## config.mk

```make
export PLATFORM = ihp-sg13g2
export DESIGN_NAME = cfg_bus_master
export DESIGN_NICKNAME = d
export VERILOG_FILES = /design/src/rtl/cfg_bus_pkg.sv /design/src/rtl/cfg_bus_master_byte_ser.sv /design/src/rtl/cfg_bus_master.sv
export SDC_FILE = /design/constraint.sdc
export NUM_CORES = 1
export LEC_CHECK = 0
export BUFFER_PORTS_ARGS = -buffer_cell sg13g2_buf_2
export CELL_PAD_IN_SITES_DETAIL_PLACEMENT = 1
export CELL_PAD_IN_SITES_GLOBAL_PLACEMENT = 1
export CORE_ASPECT_RATIO = 1.4
export CORE_UTILIZATION = 50
export CTS_CLUSTER_DIAMETER = 50
export DETAILED_ROUTE_END_ITERATION = 16
export HOLD_SLACK_MARGIN = 0.05
export PLACE_DENSITY = 0.88
export SYNTH_ARGS = -nofsm -noshare
export SYNTH_HDL_FRONTEND = slang
export SYNTH_HIERARCHICAL = 1
export SYNTH_SLANG_ARGS = --single-unit
```

## constraint.sdc

```tcl
create_clock -name clk -period 1.9 [get_ports clk]
set_input_delay 0.19 -clock clk [delete_from_list [all_inputs] [get_ports clk]]
set_output_delay 0.19 -clock clk [all_outputs]
set_load 0.005 [all_outputs]
```

## src/rtl/cfg_bus_pkg.sv

```systemverilog
// Shared constants, FSM state encoding and helpers for the config-bus master.
package cfg_bus_pkg;

  localparam logic [7:0] CMD_WR   = 8'hA5;
  localparam logic [7:0] CMD_RD   = 8'h5A;
  localparam logic [7:0] RSP_WACK = 8'hAC;
  localparam logic [7:0] RSP_OK   = 8'h00;
  localparam logic [7:0] RSP_TMO  = 8'hEE;

  // Width of the per-field byte counters (supports fields up to 255 bytes).
  localparam int CNT_W = 8;

  typedef enum logic [3:0] {
    ST_IDLE   = 4'd0,
    ST_ADDR   = 4'd1,
    ST_WDATA  = 4'd2,
    ST_WRITE  = 4'd3,
    ST_WACK   = 4'd4,
    ST_RDREQ  = 4'd5,
    ST_RDWAIT = 4'd6,
    ST_RSTAT  = 4'd7,
    ST_RDATA  = 4'd8
  } state_e;

  // States in which the parser accepts host bytes.
  function automatic logic is_rx_state(input state_e s);
    logic r;
    case (s)
      ST_IDLE, ST_ADDR, ST_WDATA: r = 1'b1;
      default:                    r = 1'b0;
    endcase
    return r;
  endfunction

endpackage

```

## src/rtl/cfg_bus_master_byte_ser.sv

```systemverilog
// Word-to-byte serializer: loads a word and emits it MSB byte first over
// valid/ready, pulsing done on the handshake of the final byte.
module cfg_byte_ser
  import cfg_bus_pkg::*;
#(
  parameter int DATA_WIDTH = 32
) (
  input  logic                  clk,
  input  logic                  rstn,
  input  logic                  load,
  input  logic [DATA_WIDTH-1:0] word,
  output logic                  tx_vld,
  output logic [7:0]            tx_data,
  input  logic                  tx_rdy,
  output logic                  done
);

  localparam int NB = DATA_WIDTH / 8;

  logic [DATA_WIDTH-1:0] word_q, word_d;
  logic [CNT_W-1:0]      cnt_q, cnt_d;
  logic                  vld_q, vld_d;

  // Load a new word, or shift out one byte per completed handshake.
  always_comb begin
    word_d = word_q;
    cnt_d  = cnt_q;
    vld_d  = vld_q;
    if (load) begin
      word_d = word;
      cnt_d  = CNT_W'(NB - 1);
      vld_d  = 1'b1;
    end else if (vld_q && tx_rdy) begin
      word_d = word_q << 8;
      if (cnt_q == CNT_W'(0)) begin
        vld_d = 1'b0;
      end else begin
        cnt_d = cnt_q - CNT_W'(1);
      end
    end else begin
      vld_d = vld_q;
    end
  end

  // Serializer state registers with synchronous active-low reset.
  always_ff @(posedge clk) begin
    if (!rstn) begin
      word_q <= '0;
      cnt_q  <= '0;
      vld_q  <= 1'b0;
    end else begin
      word_q <= word_d;
      cnt_q  <= cnt_d;
      vld_q  <= vld_d;
    end
  end

  assign tx_vld  = vld_q;
  assign tx_data = word_q[DATA_WIDTH-1 -: 8];
  assign done    = vld_q & tx_rdy & (cnt_q == CNT_W'(0));

endmodule

```

## src/rtl/cfg_bus_master.sv

```systemverilog
// Host byte-stream command parser driving the config write bus and the
// read-back request bus, answering with an ack byte or status plus data.
module cfg_bus_master
  import cfg_bus_pkg::*;
#(
  parameter int REG_ADDR_WIDTH = 32,
  parameter int REG_DATA_WIDTH = 32,
  parameter int RD_TIMEOUT     = 256
) (
  input  logic                      clk,
  input  logic                      rstn,
  input  logic                      rx_vld,
  input  logic [7:0]                rx_data,
  output logic                      rx_rdy,
  output logic                      tx_vld,
  output logic [7:0]                tx_data,
  input  logic                      tx_rdy,
  output logic                      cfg_vld,
  output logic [REG_ADDR_WIDTH-1:0] cfg_addr,
  output logic [REG_DATA_WIDTH-1:0] cfg_data,
  output logic                      rd_req,
  input  logic                      rd_vld,
  input  logic [REG_DATA_WIDTH-1:0] rd_data,
  output logic                      err
);

  localparam int NA   = REG_ADDR_WIDTH / 8;
  localparam int ND   = REG_DATA_WIDTH / 8;
  localparam int TW   = $clog2(RD_TIMEOUT + 1);

  state_e                    state_q, state_d;
  logic                      op_wr_q, op_wr_d;
  logic [CNT_W-1:0]          byte_cnt_q, byte_cnt_d;
  logic [TW-1:0]             tmo_cnt_q, tmo_cnt_d;
  logic [REG_ADDR_WIDTH-1:0] addr_q, addr_d;
  logic [REG_DATA_WIDTH-1:0] data_q, data_d;
  logic [REG_DATA_WIDTH-1:0] rdat_q, rdat_d;
  logic [7:0]                status_q, status_d;
  logic                      err_q, err_d;
  logic                      rx_rdy_q, rx_rdy_d;
  logic                      tx_vld_q, tx_vld_d;
  logic [7:0]                tx_data_q, tx_data_d;
  logic                      cfg_vld_q, cfg_vld_d;
  logic                      rd_req_q, rd_req_d;

  logic       rx_fire;
  logic       tx_fire;
  logic       ser_load;
  logic       ser_vld;
  logic [7:0] ser_data;
  logic       ser_done;

  assign rx_fire = rx_vld & rx_rdy_q;
  assign tx_fire = tx_vld_q & tx_rdy;

  // Next-state and datapath: frame parsing, read wait/timeout, responses.
  always_comb begin
    state_d    = state_q;
    op_wr_d    = op_wr_q;
    byte_cnt_d = byte_cnt_q;
    tmo_cnt_d  = tmo_cnt_q;
    addr_d     = addr_q;
    data_d     = data_q;
    rdat_d     = rdat_q;
    status_d   = status_q;
    err_d      = 1'b0;
    ser_load   = 1'b0;
    case (state_q)
      ST_IDLE: begin
        if (rx_fire) begin
          byte_cnt_d = '0;
          if (rx_data == CMD_WR) begin
            op_wr_d = 1'b1;
            state_d = ST_ADDR;
          end else if (rx_data == CMD_RD) begin
            op_wr_d = 1'b0;
            state_d = ST_ADDR;
          end else begin
            err_d = 1'b1;
          end
        end else begin
          state_d = ST_IDLE;
        end
      end
      ST_ADDR: begin
        if (rx_fire) begin
          addr_d = (addr_q << 8) | REG_ADDR_WIDTH'(rx_data);
          if (byte_cnt_q == CNT_W'(NA - 1)) begin
            byte_cnt_d = '0;
            state_d    = op_wr_q ? ST_WDATA : ST_RDREQ;
          end else begin
            byte_cnt_d = byte_cnt_q + CNT_W'(1);
          end
        end else begin
          state_d = ST_ADDR;
        end
      end
      ST_WDATA: begin
        if (rx_fire) begin
          data_d = (data_q << 8) | REG_DATA_WIDTH'(rx_data);
          if (byte_cnt_q == CNT_W'(ND - 1)) begin
            byte_cnt_d = '0;
            state_d    = ST_WRITE;
          end else begin
            byte_cnt_d = byte_cnt_q + CNT_W'(1);
          end
        end else begin
          state_d = ST_WDATA;
        end
      end
      ST_WRITE: state_d = ST_WACK;
      ST_WACK: begin
        if (tx_fire) begin
          state_d = ST_IDLE;
        end else begin
          state_d = ST_WACK;
        end
      end
      ST_RDREQ: begin
        tmo_cnt_d = '0;
        state_d   = ST_RDWAIT;
      end
      ST_RDWAIT: begin
        // rd_vld wins even on the cycle the timeout limit is reached.
        if (rd_vld) begin
          rdat_d   = rd_data;
          status_d = RSP_OK;
          state_d  = ST_RSTAT;
        end else if (tmo_cnt_q == TW'(RD_TIMEOUT - 1)) begin
          err_d    = 1'b1;
          status_d = RSP_TMO;
          state_d  = ST_RSTAT;
        end else begin
          tmo_cnt_d = tmo_cnt_q + TW'(1);
        end
      end
      ST_RSTAT: begin
        if (tx_fire) begin
          if (status_q == RSP_OK) begin
            ser_load = 1'b1;
            state_d  = ST_RDATA;
          end else begin
            state_d = ST_IDLE;
          end
        end else begin
          state_d = ST_RSTAT;
        end
      end
      ST_RDATA: begin
        if (ser_done) begin
          state_d = ST_IDLE;
        end else begin
          state_d = ST_RDATA;
        end
      end
      default: state_d = ST_IDLE;
    endcase
  end

  // Output decode from the next state so every output leaves a flop.
  always_comb begin
    rx_rdy_d  = is_rx_state(state_d);
    cfg_vld_d = (state_d == ST_WRITE);
    rd_req_d  = (state_d == ST_RDREQ);
    case (state_d)
      ST_WACK: begin
        tx_vld_d  = 1'b1;
        tx_data_d = RSP_WACK;
      end
      ST_RSTAT: begin
        tx_vld_d  = 1'b1;
        tx_data_d = status_d;
      end
      default: begin
        tx_vld_d  = 1'b0;
        tx_data_d = 8'h00;
      end
    endcase
  end

  // State and output registers with synchronous active-low reset.
  always_ff @(posedge clk) begin
    if (!rstn) begin
      state_q    <= ST_IDLE;
      op_wr_q    <= 1'b0;
      byte_cnt_q <= '0;
      tmo_cnt_q  <= '0;
      addr_q     <= '0;
      data_q     <= '0;
      rdat_q     <= '0;
      status_q   <= 8'h00;
      err_q      <= 1'b0;
      rx_rdy_q   <= 1'b0;
      tx_vld_q   <= 1'b0;
      tx_data_q  <= 8'h00;
      cfg_vld_q  <= 1'b0;
      rd_req_q   <= 1'b0;
    end else begin
      state_q    <= state_d;
      op_wr_q    <= op_wr_d;
      byte_cnt_q <= byte_cnt_d;
      tmo_cnt_q  <= tmo_cnt_d;
      addr_q     <= addr_d;
      data_q     <= data_d;
      rdat_q     <= rdat_d;
      status_q   <= status_d;
      err_q      <= err_d;
      rx_rdy_q   <= rx_rdy_d;
      tx_vld_q   <= tx_vld_d;
      tx_data_q  <= tx_data_d;
      cfg_vld_q  <= cfg_vld_d;
      rd_req_q   <= rd_req_d;
    end
  end

  cfg_byte_ser #(
    .DATA_WIDTH(REG_DATA_WIDTH)
  ) u_ser (
    .clk    (clk),
    .rstn   (rstn),
    .load   (ser_load),
    .word   (rdat_q),
    .tx_vld (ser_vld),
    .tx_data(ser_data),
    .tx_rdy (tx_rdy),
    .done   (ser_done)
  );

  // The ack/status flops and the serializer are never valid together.
  assign tx_vld   = tx_vld_q | ser_vld;
  assign tx_data  = ser_vld ? ser_data : tx_data_q;
  assign rx_rdy   = rx_rdy_q;
  assign cfg_vld  = cfg_vld_q;
  assign cfg_addr = addr_q;
  assign cfg_data = data_q;
  assign rd_req   = rd_req_q;
  assign err      = err_q;

endmodule

```

==> results of run 1 <==
## logic make-up (layout without fill, tap and decap cells)
family / Yosys count / after routing / synth area share [%]
multiplexers: 45 / 45 / 5.09
flip-flops: 180 / 180 / 55.0
XOR/XNOR: 6 / 6 / 0.543
AND/OR/NAND/NOR: 379 / 379 / 21.7
AO/OA/AOI/OAI: 201 / 201 / 11.6
other: 2 / 180 / 0.0905
buffers and inverters: 100 / 325 / 6.00
## sequential cells by signal, summed over array words and instances, names as in the netlist, 4 cells and up
name          flops
cfg_addr         32
cfg_data         32
tmo_cnt_q         9
byte_cnt_q        8
state_q           4
u_ser/word_q     32
rdat_q           32
tx_data_q         8
u_ser/cnt_q       8
status_q          8
## final timing paths
path / start / end / slack, ns / cells past startpoint
max: state_q[1] / u_ser/word_q[29] / 0.22 / 8
min: rx_data[7] / cfg_addr[7] / 0.11 / 3
max reg2reg: state_q[1] / u_ser/word_q[29] / 0.22 / 8
min reg2reg: cfg_addr[29] / cfg_addr[29] / 0.30 / 2
## area by class of cell
class | instances | area (um^2) | area share (%)
flip-flops and latches | 180 | 8820 | 43.3
multi-input cells | 631 | 6240 | 30.7
repair buffers | 245 | 2310 | 11.4
clock buffers | 49 | 1500 | 7.39
tie cells | 180 | 1310 | 6.42
inverters | 19 | 105 | 0.517
clock inverters | 12 | 65.3 | 0.321
## routing by layer
layer,GRT usage (%),routed length (um)
Metal2,32.2,23100
Metal3,14.6,13800
Metal5,0,36
Metal4,0.769,1960
## cell usage in the layout, fill, tap and decap left out, types with 3 or more instances in the layout
cell type      synthesis  final
o21ai_1               51     51
or2_1                  6      6
a21oi_1              135    135
buf_16                 0     16
and3_1                32     32
xor2_1                 4      4
dfrbpq_1             180    180
nand2b_1              15     15
nand2_2                4      4
nor2_2                 4      4
nand2_1              103    103
nor3_2                 3      3
mux2_1                45     45
dlygate4sd3_1          0     32
nand4_1                8      8
nand3b_1               8      8
buf_1                 43     85
inv_1                 18     30
or4_1                  5      5
nand3_1               50     50
nor2b_1               13     13
buf_8                 10     33
nor2_1                34     34
buf_2                 18    126
nor4_1                13     13
nor3_1                13     13
and2_1                61     61
tiehi                  2    180
a22oi_1               13     13
## report_power, final
group	switching [mW]	total, mW	internal (mW)
Clock	1.29	3.81	2.52
Combinational	0.145	0.227	0.0815
Sequential	0.000668	5.13	5.13
## through the flow
step	instance area (um^2)	hold slack, ns	std cells
2_1_floorplan	17300	0.264	1091
3_3_place_gp	18300	0.276	1223
3_5_place_dp	18300	0.286	1223
4_1_cts	20400	0.0842	1316
5_1_grt	20400	0.0807	1316
6_report	20400	0.107	1316
## worst max-delay path: stages (launching register included)
cell and delay [ns]:
dfrbpq_1 0.24, nor2b_2 0.22, nand3_1 0.14, nor2_1 0.26, inv_1 0.22, buf_4 0.15
buf_2 0.11, o21ai_1 0.14, a21oi_1 0.07
## what timing repair did
action / in CTS / in global routing
hold endpoints to repair: 32 / 0
hold buffers: 32 / 0
resized for setup: 0 / 0
==> results.sh, run 1 <==
export IMPL_status="finished, violations left"
export IMPL_violations="max-fanout violations"
export IMPL_netlist_area_leader_share_pct=55.0
export IMPL_grt_ovfl_total=0
export IMPL_ctsHtreeMaxLevel=5
export IMPL_yosys_warnings=4
export IMPL_powerDensity_mw_per_mm2=451
export IMPL_grt_pass1_vias=8233
export IMPL_ys_flop_type="dfrbpq_1"
export IMPL_maxCapViolCount=0
export IMPL_peakVddDrop_mv=8.19
export IMPL_arrival_ns=1.93
export IMPL_die_height_um=247
export IMPL_fin_crit_ns=1.68
export IMPL_setup_ws_ns=0.224
export IMPL_relSlewSlack_pct=85.3
export IMPL_finalHoldViolations=0
export IMPL_cts_tree="built"
export IMPL_clk_pin_slew_ns=0.03
export IMPL_critPathKind="flop to flop"
export IMPL_clock_sinks=180
export IMPL_drt_vias_per_instance=5.92
export IMPL_routedWlPerCell_um=29.5
export IMPL_fin_util_pct=64.9
export IMPL_synthCells=913
export IMPL_final_max_slew_viol_count=0
export IMPL_route_antenna_remaining_nets=0
export IMPL_nets=1351
export IMPL_syn_to_final_growth_pct=26.9
export IMPL_antenna_found_initial=0
export IMPL_port_buffers=121
export IMPL_drv_fanout=1
export IMPL_fmax_mhz=597
export IMPL_hpwlAfterDp_um=25800
export IMPL_yosysSeqAreaShare_pct=55.0
export IMPL_start_util_pct=51.2
export IMPL_drt_iter0_markers=536
export IMPL_io_pin_count=122
export IMPL_synth_seq_cells=180
export IMPL_finalPower_mw=9.17
export IMPL_worstPathRequired_ns=2.15
export IMPL_track_usage_pct=11.5
export IMPL_fill_cells=2033
export IMPL_totalWireLength_um=38900
export IMPL_coreArea_mm2=0.0313
export IMPL_dp_slack_ns=0.300
export IMPL_grt_pass1_wl_um=60200
export IMPL_layout_drive_gt1_share_pct=14.7
export IMPL_critPathLaunchType="flop"
export IMPL_yosysTopAreaCell="dfrbpq_1"
export IMPL_grt_max_degree=17
export IMPL_dr_pass1_iters=5
export IMPL_synth_area_mm2=0.0160
export IMPL_clk_latency_ns=0.38
export IMPL_worstMarginPinSlew_ns=0.370
export IMPL_cp_max_fo=8
export IMPL_cts_setup_buffers=0
export IMPL_rows=55
export IMPL_setup_viol=0
export IMPL_fin_skew_ns=0.0180
export IMPL_tns_ns=0
export IMPL_finalCritPeriodShare_pct=88.2
export IMPL_fp_dieW_um=186
export IMPL_yosys_top_cells_count="dfrbpq_1 (180), a21oi_1 (135), nand2_1 (103)"
export IMPL_synth_cell_types=35
export IMPL_clk_path_buf_depth=3
export IMPL_root_buffer="buf_8"
export IMPL_via_count=7794
export IMPL_hold_class="input port to flop"
export IMPL_critPathCaptureType="flop"
export IMPL_yosys_top_cells_area="dfrbpq_1 (55%), a21oi_1 (7.6%), mux2_1 (5.1%)"
export IMPL_die_area_mm2=0.0460
export IMPL_p_leak_nw=667
export IMPL_syn_avg_cell_area_um2=17.6
export IMPL_synth_most_common_cell="dfrbpq_1"
export IMPL_rsz0062_at_grt="no"
export IMPL_drcViolationCount=0
export IMPL_gp_congestion=0.544
export IMPL_cts_buffers_inserted=49
export IMPL_taps=0
export IMPL_n_antenna_cell=0
Power figures use the tool's default switching activity.
==> inputs of run 2 (changes only) <==
--- a/config.mk
+++ b/config.mk
@@ -8,7 +8,6 @@
 export BUFFER_PORTS_ARGS = -buffer_cell sg13g2_buf_2
 export CELL_PAD_IN_SITES_DETAIL_PLACEMENT = 1
 export CELL_PAD_IN_SITES_GLOBAL_PLACEMENT = 1
-export CORE_ASPECT_RATIO = 1.4
 export CORE_UTILIZATION = 50
 export CTS_CLUSTER_DIAMETER = 50
 export DETAILED_ROUTE_END_ITERATION = 16
==> results.sh, run 2 (synthesized netlist as in run 1, its figures left out) <==
export IMPL_clk_pin_slew_ns=0.03
export IMPL_relSlewSlack_pct=82.9
export IMPL_die_area_mm2=0.0458
export IMPL_tns_ns=0
export IMPL_rsz0062_at_grt="no"
export IMPL_via_count=8214
export IMPL_layout_drive_gt1_share_pct=14.4
export IMPL_status="finished, violations left"
export IMPL_clk_latency_ns=0.38
export IMPL_worstPathRequired_ns=2.16
export IMPL_hpwlAfterDp_um=26500
export IMPL_die_height_um=214
export IMPL_routedWlPerCell_um=32.1
export IMPL_critPathKind="flop to flop"
export IMPL_setup_viol=0
export IMPL_fin_skew_ns=0.00937
export IMPL_drt_vias_per_instance=6.21
export IMPL_gp_congestion=0.547
export IMPL_hp_start="rx_data[7]"
export IMPL_p_leak_nw=687
export IMPL_crit_path_start="state_q[1]"
export IMPL_route_antenna_remaining_nets=0
export IMPL_start_util_pct=50.5
export IMPL_dr_pass1_iters=4
export IMPL_r2r_start="state_q[1]"
export IMPL_drv_fanout=1
export IMPL_totalWireLength_um=42400
export IMPL_arrival_ns=2.03
export IMPL_critPathLaunchType="flop"
export IMPL_port_buffers=121
export IMPL_placed_area_mm2=0.0183
export IMPL_path_buf_inv=3
export IMPL_path_delay_family="simple AND/OR/NAND/NOR gates"
export IMPL_violations="max-fanout violations"
export IMPL_cts_tree="built"
export IMPL_ctsHtreeMaxLevel=5
export IMPL_fmax_mhz=563
export IMPL_clock_sinks=180
export IMPL_finalHoldViolations=0
export IMPL_fp_dieW_um=214
export IMPL_fin_crit_ns=1.78
export IMPL_root_buffer="buf_8"
export IMPL_grt_pass1_vias=8437
export IMPL_taps=0
export IMPL_cts_setup_buffers=0
export IMPL_grt_max_degree=17
export IMPL_drcViolationCount=0
export IMPL_n_antenna_cell=0
export IMPL_final_max_slew_viol_count=0
export IMPL_syn_to_final_growth_pct=27.2
export IMPL_cts_buffers_inserted=49
export IMPL_track_usage_pct=12.5
export IMPL_finalCritPeriodShare_pct=93.5
export IMPL_maxCapViolCount=0
export IMPL_powerDensity_mw_per_mm2=451
export IMPL_nets=1357
export IMPL_grt_pass1_wl_um=64200
export IMPL_design_area_mm2=0.0204
export IMPL_clk_path_buf_depth=3
export IMPL_fill_cells=2035
export IMPL_crit_slowest_cell="dfrbpq_1"
export IMPL_critPathCaptureType="flop"
export IMPL_drt_iter0_markers=617
export IMPL_cp_max_fo=8
export IMPL_critPathMaxStageDelay_ns=0.24
export IMPL_final_cell_mix="dfrbpq_1 (180), tiehi (180), a21oi_1 (135)"
export IMPL_hold_class="input port to flop"
export IMPL_coreArea_mm2=0.0317
export IMPL_grt_ovfl_total=0
export IMPL_peakVddDrop_mv=5.55
export IMPL_antenna_found_initial=0
export IMPL_crit_chain="nor2b_2 > nand3_1 > nor2_1 > buf_1 > buf_2 > buf_1 > nor2b_1 > a22oi_1 > nor2_1"
export IMPL_io_pin_count=122
export IMPL_rows=47
export IMPL_finalPower_mw=9.20
export IMPL_worstMarginPinSlew_ns=0.428
==> run 2: cell types whose count changed in the layout (fill, tap and decap cells not counted), sizes merged <==
cell,before,now
buf,262,267
dlygate4sd3,32,33
==> run 2: what timing repair did <==
item,CTS,global route
setup endpoints to repair,0,0
gates resized for setup,0,0
endpoints found under the hold margin,35,0
hold buffers,33,0
==> run 2: final cells by class <==
class	count	area, um^2	area share [%]
Clock inverter	12	65.3	0.320
Clock buffer	49	1500	7.38
Inverter	19	105	0.516
Timing Repair Buffer	251	2350	11.5
Sequential cell	180	8820	43.2
Multi-Input combinational cell	631	6240	30.6
Tie cell	180	1310	6.41
==> run 2: per-stage QoR <==
step	setup slack, ns	utilization [%]	hold slack [ns]	std cells
after global routing	0.0396	64.3	0.0866	1322
after CTS	0.321	64.3	0.0835	1322
after global placement	0.419	57.6	0.277	1228
after detailed placement	0.338	57.6	0.284	1228
final	0.123	64.3	0.106	1322
after floorplan	0.748	-	0.264	1091
==> run 2: worst reg2reg max path, stage delays in order, from the launching register on <==
cell	delay, ns
dfrbpq_1	0.24
nor2b_2	0.23
nand3_1	0.17
nor2_1	0.24
buf_1	0.22
buf_2	0.15
buf_1	0.18
nor2b_1	0.07
a22oi_1	0.10
nor2_1	0.07
==> run 2: final timing paths <==
kind	to	slack [ns]	cells after the start
max reg2reg	u_ser/word_q[4]	0.12	9
min	cfg_addr[7]	0.11	3
max	u_ser/word_q[4]	0.12	9
min reg2reg	status_q[4]	0.29	1
==> run 2: routing by layer <==
metal	wire length (um)	GRT usage (%)
Metal2	23900	34.4
Metal3	16100	16.5
Metal4	2390	0.947
Metal5	23	0
==> run 2: report_power, final <==
part / internal (mW) / total, mW / switching, mW
combinational: 0.0833 / 0.236 / 0.153
clock: 2.52 / 3.84 / 1.32
sequential: 5.13 / 5.13 / 0.000666
==> inputs of run 3 (changes only) <==
--- a/config.mk
+++ b/config.mk
@@ -5,12 +5,14 @@
 export SDC_FILE = /design/constraint.sdc
 export NUM_CORES = 1
 export LEC_CHECK = 0
-export BUFFER_PORTS_ARGS = -buffer_cell sg13g2_buf_2
+export ABC_CLOCK_PERIOD_IN_PS = 1900
 export CELL_PAD_IN_SITES_DETAIL_PLACEMENT = 1
 export CELL_PAD_IN_SITES_GLOBAL_PLACEMENT = 1
-export CORE_UTILIZATION = 50
+export CORE_MARGIN = 20
+export CORE_UTILIZATION = 54
 export CTS_CLUSTER_DIAMETER = 50
 export DETAILED_ROUTE_END_ITERATION = 16
+export DONT_BUFFER_PORTS = 1
 export HOLD_SLACK_MARGIN = 0.05
 export PLACE_DENSITY = 0.88
 export SYNTH_ARGS = -nofsm -noshare
==> results.sh, run 3 (synthesized netlist as in run 1, its figures left out) <==
export IMPL_io_pin_count=122
export IMPL_routedWlPerCell_um=38.1
export IMPL_port_buffers=0
export IMPL_clk_pin_slew_ns=0.03
export IMPL_switching_power_mw=1.50
export IMPL_final_cell_mix="dfrbpq_1 (180), tiehi (180), a21oi_1 (135)"
export IMPL_fill_cells=1738
export IMPL_clock_sinks=180
export IMPL_track_usage_pct=13.4
export IMPL_hold_ws_ns=0.0486
export IMPL_taps=0
export IMPL_nets=1281
export IMPL_cts_tree="built"
export IMPL_p_leak_nw=511
export IMPL_violations="max-fanout violations"
export IMPL_die_height_um=212
export IMPL_cts_buffers_inserted=49
export IMPL_clk_latency_ns=0.38
export IMPL_grt_ovfl_total=0
export IMPL_clock_power_share_pct=41.9
export IMPL_switching_share_pct=16.2
export IMPL_final_max_slew_viol_count=0
export IMPL_maxCapViolCount=0
export IMPL_p_int_mw=7.74
export IMPL_cp_max_fo=8
export IMPL_die_area_mm2=0.0451
export IMPL_arrival_ns=2.10
export IMPL_grt_pass1_wl_um=67200
export IMPL_dr_pass1_iters=5
export IMPL_hold_depth=2
export IMPL_fp_dieW_um=212
export IMPL_critPathLaunchType="flop"
export IMPL_via_count=8466
export IMPL_setup_viol=0
export IMPL_drv_fanout=1
export IMPL_critPathCaptureType="flop"
export IMPL_worstMarginPinSlew_ns=0.448
export IMPL_drt_vias_per_instance=6.79
export IMPL_placed_area_mm2=0.0170
export IMPL_drcViolationCount=0
export IMPL_gp_congestion=0.542
export IMPL_grt_pass1_vias=8186
export IMPL_fin_crit_ns=1.88
export IMPL_drt_iter0_markers=847
export IMPL_relSlewSlack_pct=82.1
export IMPL_r2r_slack_ns=0.02
export IMPL_totalWireLength_um=47500
export IMPL_r2r_cells=8
export IMPL_finalPower_mw=9.24
export IMPL_crit_path_start="state_q[1]"
export IMPL_r2r_start="state_q[1]"
export IMPL_hold_class="input port to flop"
export IMPL_coreArea_mm2=0.0286
export IMPL_root_buffer="buf_8"
export IMPL_syn_to_final_growth_pct=26.0
export IMPL_power_frac_comb_pct=2.6
export IMPL_powerDensity_mw_per_mm2=458
export IMPL_n_antenna_cell=0
export IMPL_status="finished, violations left"
export IMPL_fin_skew_ns=0.0110
export IMPL_fmax_mhz=531
export IMPL_hpwlAfterDp_um=24800
export IMPL_peakVddDrop_mv=4.39
export IMPL_tns_ns=0
export IMPL_pwr_share_seq_pct=55.5
export IMPL_layout_drive_gt1_share_pct=6.10
export IMPL_worstPathRequired_ns=2.12
export IMPL_ctsHtreeMaxLevel=5
export IMPL_clk_path_buf_depth=3
export IMPL_rows=44
export IMPL_design_area_mm2=0.0202
export IMPL_finalCritPeriodShare_pct=99.1
export IMPL_finalHoldViolations=0
export IMPL_grt_max_degree=58
export IMPL_start_util_pct=56.1
export IMPL_antenna_found_initial=0
export IMPL_route_antenna_remaining_nets=0
export IMPL_critPathKind="flop to flop"
export IMPL_worstSetupEndpoint="rdat_q[13]"
export IMPL_reg2reg_to="rdat_q[13]"
[run 3: cell types whose count changed in the layout (fill, tap and decap cells not counted), sizes merged]
cell         delta
buf           -137
dlygate4sd3    +61
[run 3: worst min path at each step]
stage / to / slack, ns / start
after global placement: status_q[4] / 0.28 / status_q[4]
final: tmo_cnt_q[1] / 0.05 / rstn
after detailed placement: tx_data_q[0] / 0.28 / status_q[0]
after global routing: op_wr_q / 0.05 / rstn
after CTS: u_ser/word_q[23] / 0.05 / tx_rdy
after floorplan: status_q[4] / 0.26 / status_q[4]
[run 3: critical path, stage by stage (launching register included)]
cell and delay, ns:
dfrbpq_1 0.27, nor2b_2 0.22, buf_1 0.11, and2_2 0.16
buf_2 0.14, buf_1 0.14, nand3_1 0.12, dlygate4sd3_1 0.43
a21oi_1 0.14
[run 3: stage by stage]
step / worst slack (ns) / instances / utilization (%)
finish: 0.0174 / 1246 / 70.7
CTS: 0.00662 / 1232 / 70.2
global placement: 0.421 / 1077 / 59.4
floorplan: 0.748 / 1091 / -
detailed placement: 0.307 / 1077 / 59.4
global route: -0.0822 / 1246 / 70.7
[run 3: area by class of cell]
| type | instances | area [um^2] | area share (%) |
|---|---|---|---|
| repair buffers | 175 | 2140 | 10.6 |
| tie cells | 180 | 1310 | 6.47 |
| multi-input cells | 631 | 6260 | 31.0 |
| clock inverters | 12 | 65.3 | 0.323 |
| inverters | 19 | 105 | 0.521 |
| clock buffers | 49 | 1500 | 7.45 |
| flip-flops and latches | 180 | 8820 | 43.7 |
[run 3: timing repair]
item | CTS | global route
gates resized for setup | 0 | 8
hold buffers | 94 | 0
endpoints found under the hold margin | 109 | 0
setup endpoints to repair | 0 | 38
setup buffers | 0 | 3
[run 3: metal layers]
layer / track usage, % / vias up / share of wire [%] / wire length [um]
Metal1: - / 3748 / - / -
Metal2: 37.0 / 4184 / 53 / 25300
Metal3: 17.2 / 517 / 37 / 17500
Metal4: 1.82 / 17 / 9.7 / 4630
Metal5: 0 / - / 0.18 / 84
[run 3: power by group through the flow]
stage,logic [mW],clock network [mW],registers (mW)
after floorplan,0.0968,0,5.18
after global placement,0.0868,0,5.18
after detailed placement,0.0880,0,5.18
after CTS,0.203,3.79,5.13
after global routing,0.257,4.03,5.13
final,0.238,3.88,5.13
